<file path="config.mk">
export PLATFORM = asap7
export DESIGN_NAME = rah_tx_gearbox
export DESIGN_NICKNAME = d
export VERILOG_FILES = /design/src/rtl/rah_tx_gearbox.sv
export SDC_FILE = /design/constraint.sdc
export NUM_CORES = 1
export LEC_CHECK = 0
export BUFFER_PORTS_ARGS = -buffer_cell BUFx2_ASAP7_75t_R
export CORE_ASPECT_RATIO = 0.8
export CORE_MARGIN = 0.75
export CORE_UTILIZATION = 60
export CORNER = WC
export CTS_CLUSTER_SIZE = 8
export DETAILED_ROUTE_END_ITERATION = 8
export PLACE_DENSITY = 0.83
export SLEW_MARGIN = 20
export SYNTH_ARGS = -nofsm -noshare
export SYNTH_HDL_FRONTEND = slang
export SYNTH_SLANG_ARGS = --single-unit
export TNS_END_PERCENT = 10
</file>
<file path="constraint.sdc">
# times in ps, capacitances in fF
create_clock -name clk -period 500 [get_ports clk]
set_input_delay 75 -clock clk [delete_from_list [all_inputs] [get_ports clk]]
set_output_delay 75 -clock clk [all_outputs]
set_load 3 [all_outputs]
</file>
<file path="src/rtl/rah_tx_gearbox.sv">
// rtl/rah_tx_gearbox.sv - packs DATA_WIDTH-bit RAH words densely into MIPI_WIDTH-bit TX beats with flush on in_last.
// Optional stall-stability checker on err: define RAH_TX_GEARBOX_ERR_EN.
module rah_tx_gearbox #(
  parameter int DATA_WIDTH = 48,
  parameter int MIPI_WIDTH = 64
) (
  input  logic                  clk,
  input  logic                  rstn,
  input  logic                  in_valid,
  input  logic [DATA_WIDTH-1:0] in_data,
  input  logic                  in_last,
  output logic                  in_ready,
  output logic                  out_valid,
  output logic [MIPI_WIDTH-1:0] out_data,
  output logic                  out_last,
  input  logic                  out_ready,
  output logic                  err
);

  localparam int D  = DATA_WIDTH / 16;
  localparam int M  = MIPI_WIDTH / 16;
  localparam int N  = M + 2 * D;
  localparam int AW = N * 16;
  localparam int CW = $clog2(N + 1);

  localparam logic [CW-1:0] C_M   = CW'(M);
  localparam logic [CW-1:0] C_D   = CW'(D);
  localparam logic [CW-1:0] C_RDY = CW'(M + D);

  logic [AW-1:0]         r_acc;
  logic [CW-1:0]         r_cnt;
  logic                  r_flush;
  logic                  r_out_valid;
  logic [MIPI_WIDTH-1:0] r_out_data;
  logic                  r_out_last;

  logic                  w_in_ready;
  logic                  w_accept;
  logic                  w_free;
  logic                  w_pop;
  logic [CW-1:0]         w_take;
  logic [CW-1:0]         w_cnt_pop;
  logic [CW-1:0]         w_cnt_nxt;
  logic [AW-1:0]         w_acc_pop;
  logic [AW-1:0]         w_acc_nxt;
  logic [AW-1:0]         w_push_word;
  logic [CW+3:0]         w_push_off;
  logic [MIPI_WIDTH-1:0] w_beat;
  logic                  w_beat_last;

  // in_ready depends on registers only, so out_ready never reaches it combinationally
  always_comb begin
    w_in_ready = (r_cnt <= C_RDY) && !r_flush;
    w_accept   = in_valid && w_in_ready;
    w_free     = !r_out_valid || out_ready;
    w_pop      = w_free && ((r_cnt >= C_M) || (r_flush && (r_cnt != '0)));
  end

  always_comb begin
    w_beat = '0;
    for (int u = 0; u < M; u++) begin
      if (CW'(u) < r_cnt) begin
        w_beat[u*16 +: 16] = r_acc[u*16 +: 16];
      end
    end
    w_beat_last = r_flush && (r_cnt <= C_M);
  end

  // Pop first, then append the accepted word right above whatever remains
  always_comb begin
    w_take      = (r_cnt >= C_M) ? C_M : r_cnt;
    w_cnt_pop   = w_pop ? (r_cnt - w_take) : r_cnt;
    w_acc_pop   = w_pop ? (r_acc >> MIPI_WIDTH) : r_acc;
    w_push_word = {{(AW - DATA_WIDTH){1'b0}}, in_data};
    w_push_off  = {w_cnt_pop, 4'b0000};
    w_acc_nxt   = w_acc_pop;
    w_cnt_nxt   = w_cnt_pop;
    if (w_accept) begin
      w_acc_nxt = w_acc_pop | (w_push_word << w_push_off);
      w_cnt_nxt = w_cnt_pop + C_D;
    end
  end

  always_ff @(posedge clk or negedge rstn) begin
    if (!rstn) begin
      r_acc       <= '0;
      r_cnt       <= '0;
      r_flush     <= 1'b0;
      r_out_valid <= 1'b0;
      r_out_data  <= '0;
      r_out_last  <= 1'b0;
    end else begin
      r_acc <= w_acc_nxt;
      r_cnt <= w_cnt_nxt;
      if (w_pop) begin
        r_out_valid <= 1'b1;
        r_out_data  <= w_beat;
        r_out_last  <= w_beat_last;
      end else if (w_free) begin
        r_out_valid <= 1'b0;
      end
      if (w_pop && w_beat_last) begin
        r_flush <= 1'b0;
      end else if (w_accept && in_last) begin
        r_flush <= 1'b1;
      end
    end
  end

  assign in_ready  = w_in_ready;
  assign out_valid = r_out_valid;
  assign out_data  = r_out_data;
  assign out_last  = r_out_last;

`ifdef RAH_TX_GEARBOX_ERR_EN
  logic                  r_stall;
  logic [DATA_WIDTH-1:0] r_hold_data;
  logic                  r_hold_last;
  logic                  r_err;

  // A stalled offer must be held unchanged until it is accepted
  always_ff @(posedge clk or negedge rstn) begin
    if (!rstn) begin
      r_stall     <= 1'b0;
      r_hold_data <= '0;
      r_hold_last <= 1'b0;
      r_err       <= 1'b0;
    end else begin
      r_stall     <= in_valid && !w_in_ready;
      r_hold_data <= in_data;
      r_hold_last <= in_last;
      if (r_stall && (!in_valid || (in_data != r_hold_data) || (in_last != r_hold_last))) begin
        r_err <= 1'b1;
      end
    end
  end

  assign err = r_err;
`else
  assign err = 1'b0;
`endif

endmodule

</file>
==> run metrics, run 1 <==
status completed; detailed-placement wirelength estimate 2700 um; Tot GR Track Use between 10% and 20%; worst path bufs/invs 1; Min Hold Slack ~2.6 ps; clock power share 14.3%; Setup crit start kind register; Die ar. approximately 340 um2; max-slew violations 0; # Post-CTS Setup Buffers 0; Starting Density between 60% and 70%; vias in the first global route around 11k; PortBufs about 120; Root Buffer BUFx4; dominant synthesized flop cell DFFASRHQNx1; library cells used by synthesis 34; WL M4 696 um; Die H about 17 um; Post-Route Setup TNS 0 ps; Hold/Removal Path Class input pin to async pin; largest net degree at the start of global routing 53; Worst Skew between 10 and 15 ps; CP max-delay cell DFFASRHQNx1; Syn-to-layout area delta 15.4%; Post-DRT Antenna Nets 0; Switching Power ~880 uW; Post-Syn Area 171 um2; Worst Tran Pin Value 199 ps; clk buf depth 3; 1st-iter DRT viols around 560; TritonRoute pass-1 iters 4; Seq pwr share around a third; setup slack, reg-to-reg approximately 8.0 ps; register area share after synthesis about 50%; Routed Wire Length ~3900 um; Core Region roughly 280 um2; DR DRC count 0; Cell Rows 55; Reg clk slew, reported paths between 20 and 25 ps; top cell type's share of synthesized area between 50% and 60%; H-Tree Depth 2; M3 WL post-DR around 1800 um; post-synth top area cell DFFASRHQNx1; Max stage delay on crit path about 110 ps; n_diodes 0; Critical Path Sink Type register; TritonCTS Buffers 34; # nets final 1497; drt wl/cell ~2.5 um; GR Overflow Total 0; Power Density 11100 nW/um2; Peak VDD IR about 3800 uV; crit path DAT between 500 and 600 ps; combinational share of power 51.7%; worst-path fanout max 32; Final min period between 400 and 500 ps; post_cts resized 0; top cells by count, synth 231 x DFFASRHQNx1, 165 x INVx1, 85 x NAND2x1; Required @ worst endpoint 598 ps; Syn. warnings 1; endpoints failing hold 0; I/O pin count about 120; Avg Cell Area, Syn about 0.16 um2; CTS tree done; Power Internal ~1.3 mW; gpl congestion approximately 0.59; Synth area leaders DFFASRHQNx1 51%, AO221x2 5.2%, NAND2x1 4.3%; Max Cap Viol 0; Final Cycle Share approximately 100%; first-pass GRT wire length 5880 um; die width slightly above 20 um; flops & latches, synth about 230; CTS hold repair buffers 29; Max Clk Rate roughly 2000 MHz; layout cell share with drive strength beyond 1 between 30% and 40%; Clock Latency Late Sink 133 ps; Async SR Flop Fraction 100%; RSZ-0062 raised after global routing false; wire length on M2 roughly 1200 um; Critical Path, Cell by Cell AND3x1 -> AND3x1 -> BUFx2 -> AO32x1 -> AO21x1; WS Path Type register to register; CTS sink count approximately 230; top-count cell post-synth DFFASRHQNx1; vias between 10k and 15k; Leak approximately 1800 nW; cell mode on critical path AND3x1; Setup Viol. Count Final 0; Slew headroom 37.7%; Switching Share about 40%; Vias/cell 7.93; Mapped Cells 1078; kind of cell adding the most delay to the critical path simple AND/OR/NAND/NOR gates
[worst register-to-register path, delay by kind of cell, from the launching register on]
kind                   cells  stage delay [ps]
AO/OA/AOI/OAI              2              101
AND/OR/NAND/NOR            2              138
flip-flops                 1              113
buffers and inverters      1              107
[logic make-up (layout without fill, tap and decap cells)]
family / count (synthesis) / in the layout / synth area share [%]
and+or+nand+nor: 251 / 251 / 13.0
DFF: 231 / 231 / 51.1
xor gates and xnor gates: 2 / 2 / 0.187
AOI/OAI and AO/OA: 322 / 322 / 26.0
other: 2 / 232 / 0.0511
buffers and inverters: 270 / 407 / 9.67
[cell type report]
class                   instances  area, um2
flip-flops and latches        231       87.6
fillers                      1355       82.1
multi-input cells             575       67.1
repair buffers                205       16.6
tie cells                     232       10.1
inverters                     165       7.22
clock buffers                  36       5.83
well taps                     110       3.21
clock inverters                 1     0.0729
[worst paths after layout]
path	to	depth (start not counted)	start
min in group clk	r_acc[150]	3	in_data[38]
max in group asynchronous	out_data[25]	6	rstn
max reg2reg	r_acc[100]	5	r_cnt[3]
min reg2reg	out_data[63]	1	r_acc[63]
max	r_acc[100]	5	r_cnt[3]
min	r_acc[151]	3	rstn
[power groups by stage]
stage | logic (mW) | clock network [mW] | registers [mW]
6_report | 1.14 | 0.315 | 0.747
3_5_place_dp | 1.12 | 0 | 0.751
4_1_cts | 1.13 | 0.315 | 0.745
3_3_place_gp | 1.10 | 0 | 0.749
5_1_grt | 1.19 | 0.330 | 0.755
2_1_floorplan | 0.970 | 0 | 0.729
[routing by layer]
layer  GRT usage, %  share of wire [%]  up-vias
M1                -                  -     4269
M5             2.60                2.9        0
M4             4.01                 18      139
M7                0                  0        -
M6                0                  0        0
M3             25.7                 47     1312
M2             35.0                 32     6608
[metrics by stage]
step / std cells / utilization (%) / instance area (um2) / setup slack [ps] / power [mW]
5_1_grt: 1555 / 70.6 / 198 / 0.0237 / 2.27
2_1_floorplan: 1308 / - / 181 / 76.2 / 1.70
3_3_place_gp: 1480 / 67.5 / 189 / 44.0 / 1.85
6_report: 1555 / 70.6 / 198 / 7.96 / 2.20
3_5_place_dp: 1480 / 67.5 / 189 / 25.7 / 1.87
4_1_cts: 1546 / 70.3 / 197 / 23.3 / 2.19
[registers in the layout (all words and copies together), names as in the netlist]
signal,count
r_cnt,4
out_last,1
out_data,64
r_acc,160
out_valid,1
r_flush,1
[cells in the final DEF (no fill, tap or decap), types with 17 or more instances in the layout]
cell type    Yosys  final
AO222x2         34     34
AOI22x1         32     32
AND3x1          19     19
AO22x2          38     38
AO32x1          31     31
AO221x2         56     56
OR3x1           34     34
NOR2x1          33     33
AO221x1         23     23
NAND2x1         85     85
TIEHIx1          1    231
AND2x2          72     72
INVx1          165    165
BUFx8            0     31
OAI21x1         34     34
DFFASRHQNx1    231    231
OA21x2          21     21
BUFx2           49    175
AO21x1          18     17
Power figures use the tool's default switching activity.
==> run 2, diff against run 1 <==
--- a/config.mk
+++ b/config.mk
@@ -5,14 +5,15 @@
 export SDC_FILE = /design/constraint.sdc
 export NUM_CORES = 1
 export LEC_CHECK = 0
+export ABC_AREA = 1
 export BUFFER_PORTS_ARGS = -buffer_cell BUFx2_ASAP7_75t_R
 export CORE_ASPECT_RATIO = 0.8
 export CORE_MARGIN = 0.75
-export CORE_UTILIZATION = 60
+export CORE_UTILIZATION = 61
 export CORNER = WC
 export CTS_CLUSTER_SIZE = 8
 export DETAILED_ROUTE_END_ITERATION = 8
-export PLACE_DENSITY = 0.83
+export PLACE_DENSITY = 0.84
 export SLEW_MARGIN = 20
 export SYNTH_ARGS = -nofsm -noshare
 export SYNTH_HDL_FRONTEND = slang
==> run metrics, run 2 <==
gpl congestion just under 0.6; GR Overflow Total 0; dominant synthesized flop cell DFFASRHQNx1; vias approximately 14k; fillers approximately 1.6k; Post-Route Setup TNS 0 ps; Reg clk slew, reported paths roughly 21 ps; Clock Latency Late Sink roughly 140 ps; I/O pin count ~120; Root Buffer BUFx4; Syn. warnings 1; worst slack, placed between 9 and 10 ps; Async SR Flop Fraction 100%; 1st-iter DRT viols roughly 350; layout cell share with drive strength beyond 1 about 21%; die width around 21 um; Synth area leaders DFFASRHQNx1 46%, OAI21x1 10%, AO21x1 6.9%; most frequent cells in the layout 231 x DFFASRHQNx1, 231 x TIEHIx1, 162 x OAI21x1, 152 x INVx1, 148 x AO21x1; top-count cell post-synth DFFASRHQNx1; library cells used by synthesis 27; Die H ~17 um; TritonCTS Buffers 34; DR DRC count 0; Post-DRT Antenna Nets 0; CTS tree done; Final min period 490 ps; Final Cycle Share a little over nine tenths; Tot GR Track Use approximately 14%; register area share after synthesis 46.4%; Avg Cell Area, Syn 0.141 um2; Power, Total 2.49 mW; Die ar. 365 um2; Core Region slightly above 300 um2; worst-path fanout max 31; TritonRoute pass-1 iters 4; drt wl/cell 2.30 um; largest net degree at the start of global routing between 50 and 60; Starting Density roughly 61%; Slew headroom roughly two fifths; Required @ worst endpoint between 500 and 600 ps; Max Clk Rate slightly above 2000 MHz; vias in the first global route around 12k; RSZ-0062 raised after global routing false; top cell type's share of synthesized area a little under half; Setup WS post-layout around 9.6 ps; most flop-heavy register r_acc; CTS sink count approximately 230; Peak VDD IR around 5700 uV; Worst Skew about 10 ps; multi-input logic area about 86 um2; FF/Latch Area 87.6 um2; status completed; endpoints failing hold 0; flops & latches, synth between 200 and 250; Hold/Removal Path Class input pin to async pin; n_diodes 0; Syn-to-layout area delta 14.2%; Routed Wire Length 4150 um; Max Cap Viol 0; Mapped Cells 1342; crit path DAT 586 ps; WS Path Type register to register; Post-Syn Area 189 um2; Largest register FFs 160; Cell Rows 58; post-synth top area cell DFFASRHQNx1; Leak roughly 2000 nW; Vias/cell approximately 7.5; max-slew violations 0; first-pass GRT wire length 6540 um; Power Density ~12000 nW/um2; detailed-placement wirelength estimate approximately 3000 um; clk buf depth 3; Setup Viol. Count Final 0; top cells by count, synth 231 x DFFASRHQNx1, 162 x OAI21x1, 156 x INVx1; Critical Path Sink Type register; Worst Tran Pin Value 190 ps; Post-Route Utilization between 70% and 80%; Setup crit start kind register; # nets final ~1.7k; PortBufs between 100 and 150; H-Tree Depth 2
==> run 2: kinds of logic (layout without fill, tap and decap cells) <==
kind of cell	after synthesis	in the layout	synth area share (%)
xor gates and xnor gates	2	2	0.170
DFF	231	231	46.4
AOI/OAI and AO/OA	458	458	25.9
buffers and inverters	261	377	7.89
and+or+nand+nor	388	388	19.7
other	2	232	0.0463
==> run 2: final cells by class <==
class	instances	area share, %
Sequential cell	231	40.6
Multi-Input combinational cell	848	40.0
Timing Repair Buffer	181	7.01
Tie cell	232	4.71
Inverter	159	3.32
Clock buffer	36	2.71
Tap cell	116	1.57
Clock inverter	1	0.0338
==> run 2: per-stage QoR <==
step                cells  hold WS, ps  cell area [um2]
floorplan            1572         46.8              199
global placement     1762         99.9              209
detailed placement   1762          100              209
CTS                  1803        0.726              215
global route         1804         2.50              216
finish               1804         1.71              216
==> run 2: where the power goes <==
| group | internal (mW) | switching (mW) |
|---|---|---|
| combinational | 0.571 | 0.924 |
| sequential | 0.600 | 0.0726 |
| clock | 0.174 | 0.144 |
==> run 2: path summary, 6_finish.rpt <==
path	start	to	slack (ps)	cells after the start
worst max-delay path	r_cnt[2]	r_acc[81]	10	7
worst max register to register	r_cnt[2]	r_acc[81]	10	7
worst min-delay path	rstn	out_data[11]	2	3
min in group clk	in_data[14]	r_acc[110]	8	5
worst min register to register	r_acc[83]	r_acc[19]	92	2
max in group asynchronous	rstn	r_cnt[3]	421	3
==> run 2: repair_timing <==
| action | 4_1_cts | 5_1_grt |
|---|---|---|
| hold buffers | 4 | 1 |
| endpoints found under the setup margin | 0 | 21 |
| hold endpoints to repair | 57 | 1 |
| setup buffers | 0 | 0 |
==> run 2: routing by layer <==
metal  vias up  global-route usage (%)  part of all wire (%)  wire length (um)
M2        7367                    34.0                    33              1360
M1        4844                       -                     -                 -
M7           -                       0                     0                 0
M3        1182                    27.4                    48              2010
M5           0                    2.94                   3.0               123
M6           0                       0                     0                 0
M4         139                    4.35                    16               655
==> run 2: worst max-delay path: stages, from the launching register on <==
cell,delay (ps)
DFFASRHQNx1,107
NAND2x1,34
OAI21x1,81
INVx6,69
BUFx2,76
AOI21x1,32
AOI21x1,22
OAI21x1,17
